[src/rtl/pipe_ctrl_if.sv]
// Stall/flush and multiply/divide scheduler signal bundle for pipe_ctrl.
// master: pipeline side driving requests; slave: pipe_ctrl.
interface pipe_ctrl_if #(
    parameter int CNT_W = 6
);
    logic             hz_stall;
    logic             br_taken;
    logic             ex_md_start;
    logic [1:0]       ex_md_op;
    logic             id_md_use;
    logic             pc_we;
    logic             ifid_we;
    logic             ifid_flush;
    logic             idex_flush;
    logic             md_busy;
    logic             md_done;
    logic [CNT_W-1:0] md_cnt;
    logic             md_err;
    logic [31:0]      perf_stall;
    logic [31:0]      perf_flush;

    modport master (
        output hz_stall, br_taken, ex_md_start, ex_md_op, id_md_use,
        input  pc_we, ifid_we, ifid_flush, idex_flush,
        input  md_busy, md_done, md_cnt, md_err,
        input  perf_stall, perf_flush
    );

    modport slave (
        input  hz_stall, br_taken, ex_md_start, ex_md_op, id_md_use,
        output pc_we, ifid_we, ifid_flush, idex_flush,
        output md_busy, md_done, md_cnt, md_err,
        output perf_stall, perf_flush
    );
endinterface

[src/rtl/pipe_ctrl.sv]
// Pipeline stall/flush sequencer with multi-cycle HI/LO mult/div scheduler.
// Optional stall/flush performance counters under PIPE_CTRL_PERF_EN.
module pipe_ctrl #(
    parameter int MUL_CYCLES = 4,
    parameter int DIV_CYCLES = 32,
    parameter int CNT_W      = 6
) (
    input logic        clk,
    input logic        rst_n,
    pipe_ctrl_if.slave io
);
    localparam logic [1:0] S_IDLE = 2'd0;
    localparam logic [1:0] S_MUL  = 2'd1;
    localparam logic [1:0] S_DIV  = 2'd2;
    localparam logic [1:0] S_DONE = 2'd3;

    logic [1:0]       state_q;
    logic [CNT_W-1:0] cnt_q;
    logic             done_q;
    logic             err_q;
    logic             md_busy;
    logic             md_stall;
    logic             stall;
    logic             sel_rst;
    logic             sel_stall;
    logic             sel_br;
    logic             sel_run;
    logic             pc_we;
    logic             ifid_we;
    logic             ifid_flush;
    logic             idex_flush;
    logic             md_op_unused;

    // signedness (op[0]) only matters to the datapath
    assign md_op_unused = io.ex_md_op[0];

    always_ff @(posedge clk or negedge rst_n) begin
        if (!rst_n) begin
            state_q <= S_IDLE;
            cnt_q   <= '0;
            done_q  <= 1'b0;
            err_q   <= 1'b0;
        end else begin
            done_q <= 1'b0;
            err_q  <= io.ex_md_start & (state_q != S_IDLE);
            case (state_q)
                S_IDLE: begin
                    if (io.ex_md_start) begin
                        if (io.ex_md_op[1]) begin
                            state_q <= S_DIV;
                            cnt_q   <= CNT_W'(DIV_CYCLES - 1);
                        end else begin
                            state_q <= S_MUL;
                            cnt_q   <= CNT_W'(MUL_CYCLES - 1);
                        end
                    end
                end
                S_MUL, S_DIV: begin
                    if (cnt_q == '0) begin
                        state_q <= S_DONE;
                        done_q  <= 1'b1;
                    end else begin
                        cnt_q <= cnt_q - 1'b1;
                    end
                end
                default: state_q <= S_IDLE;
            endcase
        end
    end

    // DONE still stalls MD users: HI/LO is written at the end of that cycle
    assign md_busy  = (state_q != S_IDLE);
    assign md_stall = md_busy & io.id_md_use;
    assign stall    = io.hz_stall | md_stall;

    assign sel_rst   = ~rst_n;
    assign sel_stall = rst_n & stall;
    assign sel_br    = rst_n & ~stall & io.br_taken;
    assign sel_run   = rst_n & ~stall & ~io.br_taken;

    always_comb begin
        pc_we      = 1'b0;
        ifid_we    = 1'b0;
        ifid_flush = 1'b0;
        idex_flush = 1'b0;
        unique case (1'b1)
            sel_rst: begin
            end
            sel_stall: begin
                idex_flush = 1'b1;
            end
            sel_br: begin
                pc_we      = 1'b1;
                ifid_we    = 1'b1;
                ifid_flush = 1'b1;
            end
            sel_run: begin
                pc_we   = 1'b1;
                ifid_we = 1'b1;
            end
        endcase
    end

    assign io.pc_we      = pc_we;
    assign io.ifid_we    = ifid_we;
    assign io.ifid_flush = ifid_flush;
    assign io.idex_flush = idex_flush;
    assign io.md_busy    = md_busy;
    assign io.md_done    = done_q;
    assign io.md_cnt     = cnt_q;
    assign io.md_err     = err_q;

`ifdef PIPE_CTRL_PERF_EN
    logic [31:0] perf_stall_q;
    logic [31:0] perf_flush_q;

    always_ff @(posedge clk or negedge rst_n) begin
        if (!rst_n) begin
            perf_stall_q <= '0;
            perf_flush_q <= '0;
        end else begin
            if (stall) begin
                perf_stall_q <= perf_stall_q + 32'd1;
            end
            if (ifid_flush) begin
                perf_flush_q <= perf_flush_q + 32'd1;
            end
        end
    end

    assign io.perf_stall = perf_stall_q;
    assign io.perf_flush = perf_flush_q;
`else
    assign io.perf_stall = '0;
    assign io.perf_flush = '0;
`endif
endmodule

[src/flat_wrapper.sv]
// flat-port wrapper written by rule: the top's interface ports become plain ports
module pipe_ctrl_flat 
#(
    parameter int MUL_CYCLES = 4,
    parameter int DIV_CYCLES = 32,
    parameter int CNT_W      = 6
)
  (clk, rst_n, io_hz_stall, io_br_taken, io_ex_md_start, io_ex_md_op, io_id_md_use, io_pc_we, io_ifid_we, io_ifid_flush, io_idex_flush, io_md_busy, io_md_done, io_md_cnt, io_md_err, io_perf_stall, io_perf_flush);
  pipe_ctrl_if #(.CNT_W(CNT_W)) io_i ();
  input logic clk;
  input logic rst_n;
  input wire logic [$bits(io_i.hz_stall)-1:0] io_hz_stall;
  input wire logic [$bits(io_i.br_taken)-1:0] io_br_taken;
  input wire logic [$bits(io_i.ex_md_start)-1:0] io_ex_md_start;
  input wire logic [$bits(io_i.ex_md_op)-1:0] io_ex_md_op;
  input wire logic [$bits(io_i.id_md_use)-1:0] io_id_md_use;
  output wire logic [$bits(io_i.pc_we)-1:0] io_pc_we;
  output wire logic [$bits(io_i.ifid_we)-1:0] io_ifid_we;
  output wire logic [$bits(io_i.ifid_flush)-1:0] io_ifid_flush;
  output wire logic [$bits(io_i.idex_flush)-1:0] io_idex_flush;
  output wire logic [$bits(io_i.md_busy)-1:0] io_md_busy;
  output wire logic [$bits(io_i.md_done)-1:0] io_md_done;
  output wire logic [$bits(io_i.md_cnt)-1:0] io_md_cnt;
  output wire logic [$bits(io_i.md_err)-1:0] io_md_err;
  output wire logic [$bits(io_i.perf_stall)-1:0] io_perf_stall;
  output wire logic [$bits(io_i.perf_flush)-1:0] io_perf_flush;
  assign io_i.hz_stall = io_hz_stall;
  assign io_i.br_taken = io_br_taken;
  assign io_i.ex_md_start = io_ex_md_start;
  assign io_i.ex_md_op = io_ex_md_op;
  assign io_i.id_md_use = io_id_md_use;
  assign io_pc_we = io_i.pc_we;
  assign io_ifid_we = io_i.ifid_we;
  assign io_ifid_flush = io_i.ifid_flush;
  assign io_idex_flush = io_i.idex_flush;
  assign io_md_busy = io_i.md_busy;
  assign io_md_done = io_i.md_done;
  assign io_md_cnt = io_i.md_cnt;
  assign io_md_err = io_i.md_err;
  assign io_perf_stall = io_i.perf_stall;
  assign io_perf_flush = io_i.perf_flush;
  pipe_ctrl #(.MUL_CYCLES(MUL_CYCLES), .DIV_CYCLES(DIV_CYCLES), .CNT_W(CNT_W)) u_core (.clk(clk), .rst_n(rst_n), .io(io_i));
endmodule
[config.mk]
export PLATFORM = ihp-sg13g2
export DESIGN_NAME = pipe_ctrl_flat
export DESIGN_NICKNAME = d
export VERILOG_FILES = /design/src/rtl/pipe_ctrl_if.sv /design/src/rtl/pipe_ctrl.sv /design/src/flat_wrapper.sv
export SDC_FILE = /design/constraint.sdc
export NUM_CORES = 1
export LEC_CHECK = 0
export ABC_CLOCK_PERIOD_IN_PS = 1800
export BUFFER_PORTS_ARGS = -buffer_cell sg13g2_buf_2
export CORE_AREA = 18 18 83 86
export DETAILED_ROUTE_END_ITERATION = 12
export DIE_AREA = 0 0 101 104
export PLACE_DENSITY = 0.73
export SLEW_MARGIN = 10
export SYNTH_ARGS = -nofsm -noshare
export SYNTH_HDL_FRONTEND = slang
export SYNTH_SLANG_ARGS = --single-unit
[constraint.sdc]
create_clock -name clk -period 1.8 [get_ports clk]
set_input_delay 0.36 -clock clk [delete_from_list [all_inputs] [get_ports clk]]
set_output_delay 0.36 -clock clk [all_outputs]
set_load 0.05 [all_outputs]
[ihp-sg13g2_excerpts/config.mk]
# Some lines of ihp-sg13g2/config.mk
# The design's config.mk overrides what is set with ?=.
export DONT_USE_CELLS += \
sg13g2_lgcp_1 \
sg13g2_sighold \
sg13g2_slgcp_1 \
sg13g2_dfrbp_2
export MIN_ROUTING_LAYER    ?= Metal2
export MAX_ROUTING_LAYER    ?= Metal5
[ihp-sg13g2_excerpts/tech.lef]
# Some lines of ihp-sg13g2/lef/sg13g2_tech.lef
LAYER Metal1
  TYPE ROUTING ;
  DIRECTION HORIZONTAL ;
  PITCH 0.42 ;
  WIDTH 0.16 ;
END Metal1
LAYER Metal2
  TYPE ROUTING ;
  DIRECTION VERTICAL ;
  PITCH 0.48 ;
  WIDTH 0.20 ;
END Metal2
LAYER Metal3
  TYPE ROUTING ;
  DIRECTION HORIZONTAL ;
  PITCH 0.42 ;
  WIDTH 0.20 ;
END Metal3
LAYER Metal4
  TYPE ROUTING ;
  DIRECTION VERTICAL ;
  PITCH 0.48 ;
  WIDTH 0.20 ;
END Metal4
LAYER Metal5
  TYPE ROUTING ;
  DIRECTION HORIZONTAL ;
  PITCH 0.42 ;
  WIDTH 0.20 ;
END Metal5
# Some lines of ihp-sg13g2/lef/sg13g2_stdcell.lef
SITE CoreSite
  CLASS CORE ;
  SIZE 0.48 BY 3.78 ;
END CoreSite
[ihp-sg13g2_excerpts/setRC.tcl]
# Some lines of ihp-sg13g2/setRC.tcl
# Resistance in kohm and capacitance in pF, per um of wire. Final timing uses extracted values instead.
set_layer_rc -layer Metal2 -resistance 2.53519E-03 -capacitance 1.69121E-04
set_layer_rc -layer Metal3 -resistance 1.54329E-03 -capacitance 1.82832E-04
set_layer_rc -layer Metal4 -resistance 6.31424E-04 -capacitance 1.66454E-04
set_layer_rc -layer Metal5 -resistance 6.84051E-04 -capacitance 8.57431E-05
set_wire_rc -signal -resistance 2.07259E-03 -capacitance 1.73072E-04
set_wire_rc -clock -resistance 2.48603E-03 -capacitance 1.44812E-04
[ihp-sg13g2_excerpts/cells.lib]
/* An excerpt, not the whole library; the values are those that the flow read. Cells: for some kinds
   of gate, the type with the most instances after synthesis (run 1). It also covers part of the
   worst setup path after synthesis (run 1). Delay tables are given for some arcs of that path. The
   other tables are samples, cut to their first index points. Other cells, attributes and tables are
   omitted. */
/* ihp-sg13g2/lib/sg13g2_stdcell_typ_1p20V_25C.lib */
library (sg13g2_stdcell_typ_1p20V_25C) {
  delay_model : table_lookup;
  capacitive_load_unit (1,pf);
  leakage_power_unit : "1pW";
  time_unit : "1ns";
  voltage_unit : "1V";
  nom_temperature : 25;
  nom_voltage : 1.2;
  operating_conditions (sg13g2_stdcell_typ_1p20V_25C) {
    process : 1;
    temperature : 25;
    voltage : 1.2;
  }
  lu_table_template (TIMING_DELAY_7x7ds1) {
    variable_1 : input_net_transition;
    variable_2 : total_output_net_capacitance;
  }
  power_lut_template (passive_POWER_7x1ds1) {
    variable_1 : input_transition_time;
  }
  cell (sg13g2_a21oi_1) {
    area : 9.072;
    cell_leakage_power : 114.477;
    pin (Y) {
      direction : "output";
      function : "!((A1*A2)+B1)";
      max_capacitance : 0.3;
    }
    pin (A1) {
      direction : "input";
      capacitance : 0.00301392;
    }
    pin (A2) {
      direction : "input";
      capacitance : 0.00304949;
    }
    pin (B1) {
      direction : "input";
      capacitance : 0.00287829;
    }
  }
  cell (sg13g2_buf_1) {
    area : 7.2576;
    cell_leakage_power : 110.317;
    pin (X) {
      direction : "output";
      function : "A";
      max_capacitance : 0.3;
    }
    pin (A) {
      direction : "input";
      capacitance : 0.00226339;
    }
  }
  cell (sg13g2_buf_2) {
    area : 9.072;
    pin (X) {
      direction : "output";
      function : "A";
      max_capacitance : 0.6;
      timing () {
        related_pin : "A";
        timing_sense : positive_unate;
        timing_type : combinational;
        cell_fall (TIMING_DELAY_7x7ds1) {
          index_1 ("0.0186, 0.0966, 0.174, 0.3294, 0.6408, 1.263, 2.5074");
          index_2 ("0.001, 0.0468, 0.078, 0.1296, 0.216, 0.36, 0.6");
          values ( \
            "0.0610477, 0.122568, 0.157706, 0.215185, 0.311077, 0.470558, 0.736255", \
            "0.0973287, 0.160149, 0.195372, 0.252816, 0.348678, 0.508213, 0.773823", \
            "0.121182, 0.185907, 0.221283, 0.278717, 0.374545, 0.533945, 0.799671", \
            "0.154834, 0.224317, 0.259635, 0.317004, 0.4127, 0.572011, 0.837483", \
            "0.200369, 0.278554, 0.314848, 0.371552, 0.466412, 0.625818, 0.890958", \
            "0.25536, 0.348347, 0.386094, 0.442896, 0.537948, 0.696205, 0.961124", \
            "0.323575, 0.436744, 0.478766, 0.539276, 0.635419, 0.794093, 1.05872" \
          );
        }
      }
    }
    pin (A) {
      direction : "input";
      capacitance : 0.00261926;
    }
  }
  cell (sg13g2_dfrbpq_1) {
    area : 48.9888;
    cell_leakage_power : 510.516;
    pin (Q) {
      direction : "output";
      function : "IQ";
      max_capacitance : 0.3;
      timing () {
        related_pin : "CLK";
        timing_sense : non_unate;
        timing_type : rising_edge;
        cell_fall (TIMING_DELAY_7x7ds1) {
          index_1 ("0.0186, 0.0966, 0.174, 0.3294, 0.6408, 1.263, 2.5074");
          index_2 ("0.001, 0.0234, 0.039, 0.0648, 0.108, 0.18, 0.3");
          values ( \
            "0.154285, 0.209118, 0.243731, 0.300859, 0.396453, 0.555453, 0.820278", \
            "0.191894, 0.246853, 0.281603, 0.338701, 0.434144, 0.593605, 0.857955", \
            "0.217177, 0.272107, 0.306819, 0.363899, 0.459339, 0.618299, 0.883161", \
            "0.253708, 0.308658, 0.343414, 0.400468, 0.495945, 0.654813, 0.919667", \
            "0.304544, 0.359502, 0.394272, 0.451322, 0.546755, 0.705678, 0.97054", \
            "0.373717, 0.428682, 0.463415, 0.520528, 0.615938, 0.774976, 1.03977", \
            "0.460282, 0.51517, 0.549932, 0.607023, 0.702482, 0.861511, 1.12629" \
          );
        }
      }
    }
    pin (CLK) {
      direction : "input";
      capacitance : 0.00276968;
      internal_power () {
        rise_power (passive_POWER_7x1ds1) {
          index_1 ("0.0186, 0.0966");
          values ( \
            "0.0110468, 0.0106605" \
          );
        }
      }
    }
    pin (D) {
      direction : "input";
      capacitance : 0.00141962;
    }
    pin (RESET_B) {
      direction : "input";
      capacitance : 0.00508666;
    }
    ff (IQ,IQN) {
      clear : "RESET_B'";
      clocked_on : "CLK";
      next_state : "D";
    }
  }
  cell (sg13g2_nor2_1) {
    area : 7.2576;
    cell_leakage_power : 82.9235;
    pin (Y) {
      direction : "output";
      function : "!(A+B)";
      max_capacitance : 0.3;
    }
    pin (A) {
      direction : "input";
      capacitance : 0.00304068;
    }
    pin (B) {
      direction : "input";
      capacitance : 0.00291906;
    }
  }
  cell (sg13g2_o21ai_1) {
    area : 9.072;
    cell_leakage_power : 126.64;
    pin (Y) {
      direction : "output";
      function : "!((A1+A2)*B1)";
      max_capacitance : 0.3;
    }
    pin (A1) {
      direction : "input";
      capacitance : 0.00337155;
    }
    pin (A2) {
      direction : "input";
      capacitance : 0.0033406;
    }
    pin (B1) {
      direction : "input";
      capacitance : 0.00320963;
    }
  }
}
## Use of the excerpt's cells after synthesis (run 1)

Cells by type:

| cell type | count | total area (um^2) |
|---|---|---|
| buf_1 | 65 | 471.7 |
| dfrbpq_1 | 10 | 489.9 |
| o21ai_1 | 10 | 90.7 |
| a21oi_1 | 7 | 63.5 |
| nor2_1 | 6 | 43.5 |
| buf_2 | 1 | 9.1 |
| other types (17) | 29 | 284.8 |
| total | 128 | 1453.3 |

## Worst setup path after synthesis (run 1), arc by arc

No wires, ideal clock.

- Path type: reg2out
- Clock arrival at the launching flip-flop: 0.0000 ns

Arc by arc:

| cell type | arc | edges | slew at the input (ns) | fanout | output load (pF) | arc delay (ns) |
|---|---|---|---|---|---|---|
| dfrbpq_1 | CLK->Q | rise->fall | 0.0000 | 1 | 0.0026 | 0.1492 |
| buf_2 | A->X | fall->fall | 0.0190 | 8 | 0.0271 | 0.0962 |
| or2_1 | B->X | fall->fall | 0.0534 | 4 | 0.0588 | 0.2459 |
| a21oi_1 | A2->Y | fall->rise | 0.1904 | 2 | 0.0056 | 0.1332 |
| and2_1 | B->X | rise->rise | 0.0895 | 3 | 0.0549 | 0.2563 |
| and2_1 | B->X | rise->rise | 0.2313 | 1 | 0.0500 | 0.2801 |

- Arrival: 1.1609 ns
- Required time: 1.4400 ns
- Setup slack: 0.2791 ns

==> flow_results.org, run 1 <==
** Clock tree
- Total CTS buffers :: 3
- Source-to-sink clock delay at the later pin of the worst-skew pair :: 0.16 ns
- Clock tree from TritonCTS :: done
- Root Buffer Master :: sg13g2_buf_2
- Buffers added to address setup during post-CTS repair amount to 0.
- H-Tree Level Count :: 1
- Clock edge transition at the registers on the reported setup and hold paths :: about 0.050 ns
- The longest clock path from root to sink contains 2 buffers.
- The clock net in this run drives a total of 10 sinks.
- The number of gates resized after CTS was 0.
- Hold repair after CTS inserted 0 buffers.

** Global routing
- Vias in the first global route :: approximately 630
- In the global route stage, Metal3 resource usage came out at 6.40%.
- Most Used Layer, Global Route :: Metal2
- Global routing consumed, on the Metal2 layer, 11.7% of the routing resources.
- For this run, the total global-route usage over all layers was measured as 4.37%.
- The initial antenna violation count was 0.
- Sum of overflow across all layers after global routing :: 0
- Metal4 Usage GRT :: 0.236%
- Entering global routing, the biggest net connects 9 pins.
- Wire length of the first global-routing pass :: roughly 5000 um

** STA
- The number of failing hold endpoints at the final stage was 0.
- Actual transition at the worst max-transition pin :: 0.264 ns
- Setup violations remaining at the end of the flow were counted as 0.
- Adding up every negative setup slack in the final design gives 0 ns.
- The worst pin sits at a relative slew slack of 89.5%.
- Between clock sinks in the finished design, the worst skew comes to 0.00138 ns.
- Setup repair after global routing left no endpoint under its margin.
- Max-fanout violation count :: 0
- Final worst path period share :: 78.5%
- Max-slew violation count :: 0
- F_max :: 708 MHz
- The worst path in the final design needs a cycle of approximately 1.4 ns, including I/O delays and setup.

** Finish
- Nets :: 158
- Share of post-route cells with drive strength above 1 :: 16.2%
- The top cell types in the final layout, fill and taps aside, are sg13g2_tielo, sg13g2_buf_2, sg13g2_o21ai_1, sg13g2_dfrbpq_1, sg13g2_a21oi_1.
- The finished cells cover 1630 sq um.
- The repair_antennas step left the layout with diodes totalling 0.
- Leading cell type in the layout, fill and taps excluded :: sg13g2_tielo
- Counting the fill cells in the layout gives 280.
- The area growth from synthesis to layout is 12.1%.

** Setup path
- Maximum net fanout on the critical path :: 8
- By startpoint and endpoint, the worst setup path is classified as reg -> out.
- Data arrival time of the worst path :: 1.05 ns
- STA classifies the critical path endpoint as an output pin.
- Worst path required time :: 1.44 ns
- Startpoint class of the critical path :: register

** Detailed routing
- Post-route DRC violation count :: 0
- The routed design uses ~1500 um of Metal3 wire.
- The first detailed-routing pass ran for 4 iterations.
- After detailed routing, the wire length on Metal2 is 1950 um.
- In the routed layout, each cell is associated on average with a via count of 4.11.
- Violation count after the first detailed-route iteration :: 24
- The detailed router placed 608 vias in this run.
- Routed length per placed instance :: 23.5 um
- Metal4 Wirelength :: 52 um
- Number of nets still failing antenna checks after routing :: 0
- Detailed Route WL :: 3480 um

** Die
- Placeable core area :: 4130 sq um
- From left edge to right edge, the die measures 101 um.
- Initial Util :: 35.2%
- The die is 104 um tall.
- Die area :: 10500 sq um
- In this run the count of I/O pins placed on the die edge is 85.
- Count of standard-cell rows :: 17
- Tap cells :: 0

** Placement
- The congestion estimate from routability-driven global placement came to roughly 0.56.
- The placed instances occupy a cell area of 1600 sq um.
- Placed wire-length estimate after detailed placement :: between 3000 and 4000 um
- Number of buffer cells added on primary ports :: 19

** Logic synthesis
- For this run, the number of Yosys warnings is 1.
- The mapped netlist covers between 1000 and 1500 sq um.
- Total of flip-flops plus latches after synthesis :: 10
- Portion of the post-synthesis area used by sequential elements :: 33.7%
- Dominant cells by area after synthesis :: sg13g2_dfrbpq_1, sg13g2_buf_1, sg13g2_o21ai_1, sg13g2_a21oi_1, sg13g2_nor2b_1
- The top cell type by area accounts for 33.7% of the synthesized area.
- In this run the mean area of a mapped cell was 11.4 sq um.
- Post-Synthesis Cells :: 128
- Top cell type by total area after synthesis :: sg13g2_dfrbpq_1
- In this run, distinct cell masters in the synthesized netlist total 23.

** Pwr
- Summed over all cells, the static leakage comes to 158 nW.
- Power density cells :: 755 nW/um^2
- Across the VDD grid, the largest voltage drop is 1.58 mV.

** Min path
- Type of the tightest min-delay check :: reg -> reg

** Run
- Max-cap violations in this run came to 0.

** Outcome
- The flow ran to the end, and the final reports show no timing, DRC or antenna violations.
## path summary, 6_finish.rpt
path	start	cells past startpoint	slack (ns)	end
worst max register to register	u_core.io.md_cnt[0]	6	0.57	u_core.io.md_cnt[0]
max in group asynchronous	rst_n	2	1.14	u_core.io.md_cnt[5]
worst max-delay path	u_core.state_q[1]	5	0.39	io_ifid_flush
min in group asynchronous	rst_n	1	0.43	u_core.io.md_cnt[2]
worst min register to register	u_core.io.md_cnt[5]	2	0.30	u_core.io.md_cnt[5]
worst min-delay path	u_core.io.md_cnt[5]	2	0.30	u_core.io.md_cnt[5]
## area by class of cell
type / count / area, sq um / area share [%]
flip-flops and latches: 10 / 490 / 30.1
tie cells: 64 / 464 / 28.5
multi-input cells: 47 / 445 / 27.3
repair buffers: 21 / 187 / 11.5
clock buffers: 3 / 27.2 / 1.67
inverters: 3 / 16.3 / 1.00
## state kept, by name, summed over array words and instances (netlist names)
register and flops:
u_core.io.md_done 1, u_core.state_q 2, u_core.io.md_cnt 6, u_core.io.md_err 1
## critical path, stage by stage (launching register included)
cell and delay (ns):
sg13g2_dfrbpq_1 0.25, sg13g2_or2_1 0.17, sg13g2_a21oi_1 0.11, sg13g2_and2_1 0.13, sg13g2_and2_1 0.09, sg13g2_buf_2 0.14
## through the flow
step	utilization (%)	cells	setup WS, ns	total power [mW]	hold slack, ns
2_1_floorplan	-	191	0.279	1.06	0.339
3_3_place_gp	38.8	145	0.592	1.13	0.279
3_5_place_dp	38.8	145	0.562	1.15	0.280
4_1_cts	39.4	148	0.372	1.23	0.305
5_1_grt	39.4	148	0.300	1.30	0.340
6_report	39.4	148	0.387	1.23	0.301
## routing by layer
metal	up-vias	share of wire (%)
Metal1	327	-
Metal2	273	56
Metal3	8	42
Metal4	0	1.5
Metal5	-	0
## cell families (layout without fill, tap and decap cells)
family | after synthesis | in the layout | synth area share, %
buffers and inverters | 70 | 27 | 35.2
AND/OR/NAND/NOR | 25 | 25 | 15.5
AO/OA/AOI/OAI | 20 | 20 | 13.1
flip-flops | 10 | 10 | 33.7
XOR/XNOR | 2 | 2 | 2.00
other | 1 | 64 | 0.499
## power by group
part	total [mW]	switching, mW	internal (mW)
sequential	0.498	0.0699	0.428
combinational	0.656	0.477	0.180
clock	0.0760	0.0427	0.0331
## synthesized netlist by cell type
cell type        instances
sg13g2_nand2b_1          2
sg13g2_buf_1            65
sg13g2_nor2_1            6
sg13g2_a22oi_1           1
sg13g2_a21o_1            2
sg13g2_nand3b_1          1
sg13g2_nor3_2            1
sg13g2_tielo             1
sg13g2_buf_4             1
sg13g2_dfrbpq_1         10
sg13g2_or2_1             1
sg13g2_o21ai_1          10
sg13g2_inv_1             3
sg13g2_xnor2_1           1
sg13g2_buf_2             1
sg13g2_nand2_2           1
sg13g2_and2_1            3
sg13g2_nand3_1           2
sg13g2_nor3_1            1
sg13g2_nor2b_1           5
sg13g2_a21oi_1           7
sg13g2_nand2_1           2
sg13g2_xor2_1            1
No activity file was read; power rests on OpenSTA's default activity.
==> run 2: changes to the inputs <==
--- a/config.mk
+++ b/config.mk
@@ -5,7 +5,7 @@
 export SDC_FILE = /design/constraint.sdc
 export NUM_CORES = 1
 export LEC_CHECK = 0
-export ABC_CLOCK_PERIOD_IN_PS = 1800
+export ABC_CLOCK_PERIOD_IN_PS = 1400
 export BUFFER_PORTS_ARGS = -buffer_cell sg13g2_buf_2
 export CORE_AREA = 18 18 83 86
 export DETAILED_ROUTE_END_ITERATION = 12
==> constraint.sdc (replaced) <==
create_clock -name clk -period 1.4 [get_ports clk]
set_input_delay 0.28 -clock clk [delete_from_list [all_inputs] [get_ports clk]]
set_output_delay 0.28 -clock clk [all_outputs]
set_load 0.05 [all_outputs]
==> flow_results.org, run 2 (synthesis gave the netlist of run 1 again) <==
** Outcome
- Outcome :: completed

** Finish
- Filler Cells Inserted :: 277
- The post-route netlist has between 10% and 20% of its cells at a drive strength greater than 1.
- Leading cell type in the layout, fill and taps excluded :: sg13g2_tielo
- With fillers left out, the area of the finished cells amounts to 1630 sq um.
- The repair_antennas step left the layout with diodes totalling 0.
- Nets :: approximately 160
- Synthesis-to-finish area growth :: 12.5%
- In the layout the commonest cells are sg13g2_tielo, sg13g2_buf_2, sg13g2_o21ai_1.
- The register with the most flip-flops in the layout has 6 of them.

** STA
- Derived from the worst setup path, the maximum achievable clock frequency is between 700 and 800 MHz.
- For the finished layout, the period the worst path requires is 1.31 ns.
- At the pin with the least slew margin, the transition time is 0.265 ns.
- Worst slew margin relative to its limit :: 89.4%
- Setup repair after global routing left no endpoint under its margin.
- The count of pins over their slew limit came to 0.
- The number of failing hold endpoints at the final stage was 0.
- Max-fanout violation count :: 0
- In the finished design, the share of the clock period the worst path needs comes to 93.3%.
- Between clock sinks in the finished design, the worst skew comes to about 0.00038 ns.
- Setup violations remaining at the end of the flow were counted as 0.

** Setup path
- The critical path is of the reg -> out type.
- Worst setup path startpoint :: u_core.state_q[1]
- The worst setup path is launched from a register.
- Source of the worst register-to-register timing path :: u_core.io.md_cnt[0]
- Endpoint of the worst register-to-register path :: u_core.io.md_cnt[2]
- Data arrival time of the worst path :: 1.03 ns
- Type of element capturing the critical path :: output pin
- Worst path required time :: 1.12 ns
- In this run the register-to-register setup slack is between 0.15 and 0.2 ns.
- The most critical setup path has its endpoint at io_ifid_flush.
- Along the worst path, the maximum fanout reaches 8.
- Counting cells, the worst reg-to-reg path comes to 6.

** Pwr
- Dividing total power by cell area gives a power density of 973 nW/um^2.
- Pwr Total :: about 1.6 mW
- Maximum vdd ir drop :: 3.17 mV
- Pleak :: between 150 and 200 nW

** Die
- Measured along the y axis, the die boundary spans 104 um.
- Initial Util :: 35.2%
- 85 I/O pins were placed.
- X dimension of the die :: 101 um
- Tap insertion was completed with 0 tapcells.
- Count of standard-cell rows :: 17
- Die area :: between 10000 and 15000 sq um
- Placeable core area :: 4130 sq um

** Detailed routing
- Post-route DRC violation count :: 0
- Routed via count :: between 500 and 600
- For this run, the detailed router's first-pass iteration total came to 4.
- Routed length per placed instance :: 23.1 um
- Vias per Instance :: 3.99
- Detailed Route WL :: approximately 3400 um
- Violation count after the first detailed-route iteration :: 46
- Number of nets still failing antenna checks after routing :: 0

** Placement
- Placed Area :: 1600 sq um
- Global placement routability congestion :: around 0.56
- Number of buffer cells added on primary ports :: 19
- Placed wire-length estimate after detailed placement :: 3030 um

** Clock tree
- The root buffer cell chosen for the clock tree is sg13g2_buf_2.
- TritonCTS built the clock tree.
- H-Tree Level Count :: 1
- The tree built by TritonCTS fans out to 10 sinks.
- Total CTS buffers :: 3
- At the later pin of the worst-skew pair, clock insertion delay measures 0.16 ns.
- Clock-pin slew was measured on the worst setup and hold paths at approximately 0.050 ns.
- Post-cts hold buffer count :: 0
- Max clock buf depth :: 2

** Global routing
- Entering global routing, the biggest net connects 9 pins.
- Global routing used 4.42% of the available tracks across all layers.
- The number of global-route vias before repair was 612.
- Summed over all layers, the global routing overflow is 0.
- Wire length of the first global-routing pass :: 4950 um
- Antenna violations before repair :: 0

** Min path
- The worst hold path belongs to the class in -> reg.

** Run
- MaxCap Viol Count :: 0
-- run 2: cell types whose count changed in the layout (fill, tap and decap cells not counted) --
cell / previous run / this run
sg13g2_dfrbpq_1: 10 / 8
sg13g2_dfrbpq_2: 0 / 2
sg13g2_and2_1: 3 / 2
sg13g2_and2_2: 0 / 1
-- run 2: routing by layer --
layer | routed length [um] | global-route usage [%] | up-vias
Metal1 | - | - | 327
Metal2 | 1940 | 12.2 | 244
Metal3 | 1390 | 6.19 | 19
Metal4 | 90 | 0.236 | 0
Metal5 | 0 | 0 | -
-- run 2: report_power, final --
group / internal [mW] / switching [mW]
Sequential: 0.556 / 0.0887
Clock: 0.0425 / 0.0545
Combinational: 0.232 / 0.617
Total: 0.830 / 0.761
-- run 2: how the worst min path moves through the flow --
stage                                    from             endpoint  cells after the start
after global placement    u_core.io.md_cnt[5]  u_core.io.md_cnt[5]                      2
after CTS                      io_ex_md_start     u_core.io.md_err                      2
after detailed placement  u_core.io.md_cnt[5]  u_core.io.md_cnt[5]                      2
final                          io_ex_md_start     u_core.io.md_err                      2
after global routing           io_ex_md_start     u_core.io.md_err                      2
after floorplan             u_core.state_q[0]    u_core.state_q[1]                      1
-- run 2: what timing repair did --
item / in CTS / in global routing
hold endpoints to repair: 0 / 0
setup endpoints to repair: 0 / 1
setup buffers: 0 / 0
gates resized for setup: 0 / 2
-- run 2: cell type report --
cell class / instances / area (sq um) / area share [%]
inverter: 3 / 16.3 / 0.999
clock buffer: 3 / 27.2 / 1.66
tie: 64 / 464 / 28.4
timing repair buffer: 21 / 187 / 11.4
multi-input combinational: 47 / 446 / 27.3
sequential: 10 / 494 / 30.2
-- run 2: critical path, cell delays in order, from the launching register on --
cell	delay, ns
sg13g2_dfrbpq_2	0.23
sg13g2_or2_1	0.15
sg13g2_a21oi_1	0.11
sg13g2_and2_1	0.13
sg13g2_and2_2	0.11
sg13g2_buf_2	0.14
-- run 2: stage by stage --
step,TNS (ns),utilization (%),hold WS [ns],std cells,setup WS (ns)
floorplan,-0.00675,-,0.339,191,-0.00675
global placement,0,38.8,0.280,145,0.252
detailed placement,0,38.8,0.291,145,0.211
CTS,0,39.5,0.284,148,0.0436
global route,0,39.6,0.282,148,0.0169
finish,0,39.6,0.285,148,0.0941
==> run 3: changes to the inputs <==
--- a/config.mk
+++ b/config.mk
@@ -10,6 +10,7 @@
 export CORE_AREA = 18 18 83 86
 export DETAILED_ROUTE_END_ITERATION = 12
 export DIE_AREA = 0 0 101 104
+export GPL_TIMING_DRIVEN = 0
 export PLACE_DENSITY = 0.73
 export SLEW_MARGIN = 10
 export SYNTH_ARGS = -nofsm -noshare
==> flow_results.org, run 3 (synthesis gave the netlist of run 1 again) <==
** Die
- Tap cells :: 0
- In this run the core area contains 17 standard-cell rows.
- Die outline height :: 104 um
- In this run the standard cell core region covers between 4000 and 5000 sq um.
- 85 I/O pins were placed.
- Once the floorplan was initialized, standard cells occupied roughly a third of the core.
- X dimension of the die :: 101 um
- Die area :: 10500 sq um

** STA
- Time the worst path needs with I/O delays and setup :: roughly 1.3 ns
- Final worst path period share :: roughly 93%
- The max-fanout violation count is 0.
- Timing would allow up to around 760 MHz.
- Hold Vio Cnt, Final :: 0
- Setup repair after global routing left no endpoint under its margin.
- Between clock sinks in the finished design, the worst skew comes to 0.000897 ns.
- Setup violations remaining at the end of the flow were counted as 0.
- Max-slew violation count :: 0
- In this run the tightest slew margin relative to its limit is 90.0%.
- Actual transition at the worst max-transition pin :: 0.250 ns

** Setup path
- Worst path required time :: 1.12 ns
- The worst register-to-register path ends at u_core.io.md_cnt[2].
- Worst Path Class, Setup :: reg -> out
- The worst register-to-register path has a depth of 7.
- Maximum net fanout on the critical path :: 8
- Startpoint class of the critical path :: register
- Source of the worst register-to-register timing path :: u_core.io.md_cnt[4]
- Data arrival time of the worst path :: about 1.0 ns
- In this run the register-to-register setup slack is 0.12 ns.
- The worst setup path is captured at an output pin.

** Clock tree
- Post-cts hold buffer count :: 0
- The longest clock path from root to sink contains 2 buffers.
- Source-to-sink clock delay at the later pin of the worst-skew pair :: 0.16 ns
- Clock tree from TritonCTS :: done
- Clock edge transition at the registers on the reported setup and hold paths :: 0.06 ns
- Total CTS buffers :: 3
- CTS sink cnt :: 10
- H-Tree Level Count :: 1
- Root Buffer Master :: sg13g2_buf_2

** Outcome
- The flow ran to the end, and the final reports show no timing, DRC or antenna violations.

** Global routing
- The initial antenna violation count was 0.
- Wire length of the first global-routing pass :: 5620 um
- The number of global-route vias before repair came to 809.
- After global routing the overflow that remains totals 0.
- Pin count of the biggest net entering global routing :: 9
- Global Route Usage Sum :: between 4 and 5%

** Detailed routing
- Routed length per placed instance :: 16.9 um
- Violation count after the first detailed-route iteration :: 31
- Post-route DRC violation count :: 0
- For this run, the detailed router's first-pass iteration total came to 2.
- Number of nets still failing antenna checks after routing :: 0
- After detailed routing, the total wire length is 3690 um.
- The final route contains 760 vias.
- After detailed routing, the number of vias per cell comes to 3.49.

** Pwr
- Pwr Total :: 1.66 mW
- Share of total power in sequential cells :: 37.7%
- Maximum vdd ir drop :: 4.44 mV
- The analysis attributes to cell leakage a power of 129 nW.
- Internal Pwr Total :: 892 uW
- For this design the total switching power over the nets is 764 uW.
- Combinational fraction of design power :: 56.3%
- Power density cells :: roughly 770 nW/um^2
- Switching power as a share of total power :: between 40% and 50%
- Per report_power, the clock group accounts for 6.0% of the total.

** Finish
- The library cell used most frequently in the layout, excluding fill and tap cells, is sg13g2_buf_1.
- The area growth from synthesis to layout is 48.8%.
- The library cells used most frequently in the layout, excluding fill and tap cells, are sg13g2_buf_1, sg13g2_tielo, sg13g2_buf_2.
- Utilization of the core after routing :: 52.3%
- The repair_antennas step left the layout with diodes totalling 0.
- Nets :: 228
- The register with the most flip-flops in the layout has 6 of them.
- Share of post-route cells with drive strength above 1 :: 13.8%

** Placement
- Number of buffer cells added on primary ports :: 19
- Placed wire-length estimate after detailed placement :: around 3300 um
- Global placement routability congestion :: around 0.55

** Run
- MaxCap Viol Count :: 0

** Min path
- The path class of the tightest hold or removal check is in -> reg.
- The worst hold path begins at io_ex_md_start.
- The path with the worst hold slack has its endpoint at u_core.io.md_err.
- Worst hold path cell count :: 2
## run 3: worst max-delay path: stages, from the launching register on
cell             delay [ns]
sg13g2_dfrbpq_1        0.18
sg13g2_buf_2           0.11
sg13g2_or2_1           0.15
sg13g2_a21oi_2         0.09
sg13g2_and2_2          0.12
sg13g2_and2_2          0.10
sg13g2_buf_4           0.12
## run 3: layer usage
layer	up-vias	routed length, um	GRT usage, %
Metal1	468	-	-
Metal2	290	2130	13.2
Metal3	2	1540	7.37
Metal4	0	23	0
Metal5	-	0	0
## run 3: power by group through the flow
stage / registers, mW / logic, mW / clock network [mW]
floorplan: 0.754 / 0.608 / 0
global placement: 0.631 / 0.900 / 0
detailed placement: 0.632 / 0.905 / 0
CTS: 0.625 / 0.909 / 0.103
global route: 0.636 / 1.02 / 0.113
finish: 0.624 / 0.933 / 0.0995
## run 3: what timing repair did
| action | in CTS | in global routing |
|---|---|---|
| setup buffers | 0 | 2 |
| gates resized for setup | 0 | 3 |
| endpoints found under the setup margin | 0 | 2 |
## run 3: layout make-up
| class | instances | area, sq um |
|---|---|---|
| Multi-Input combinational cell | 47 | 454 |
| Fill cell | 262 | 1970 |
| Inverter | 3 | 16.3 |
| Sequential cell | 10 | 490 |
| Clock buffer | 3 | 27.2 |
| Tie cell | 64 | 464 |
| Buffer | 67 | 497 |
| Timing Repair Buffer | 24 | 214 |
## run 3: how the worst max path moves through the flow
stage                                    from             endpoint  slack (ns)  depth (start not counted)
final                       u_core.state_q[1]        io_ifid_flush        0.09                          6
after global routing        u_core.state_q[1]        io_ifid_flush       0.006                          6
after detailed placement  u_core.io.md_cnt[0]  u_core.io.md_cnt[2]        0.16                          7
after CTS                   u_core.state_q[1]        io_ifid_flush        0.03                          6
after floorplan             u_core.state_q[1]        io_ifid_flush      -0.007                          5
after global placement      u_core.state_q[1]        io_ifid_flush        0.23                          6
## run 3: metrics by stage
stage / worst slack, ns / instance area (sq um) / hold slack, ns / std cells / setup TNS (ns)
after detailed placement: 0.164 / 2110 / 0.278 / 213 / 0
final: 0.0921 / 2160 / 0.285 / 218 / 0
after global routing: 0.00574 / 2160 / 0.276 / 218 / 0
after CTS: 0.0257 / 2140 / 0.281 / 216 / 0
after global placement: 0.227 / 2090 / 0.275 / 210 / 0
after floorplan: -0.00675 / 1910 / 0.339 / 191 / -0.00675
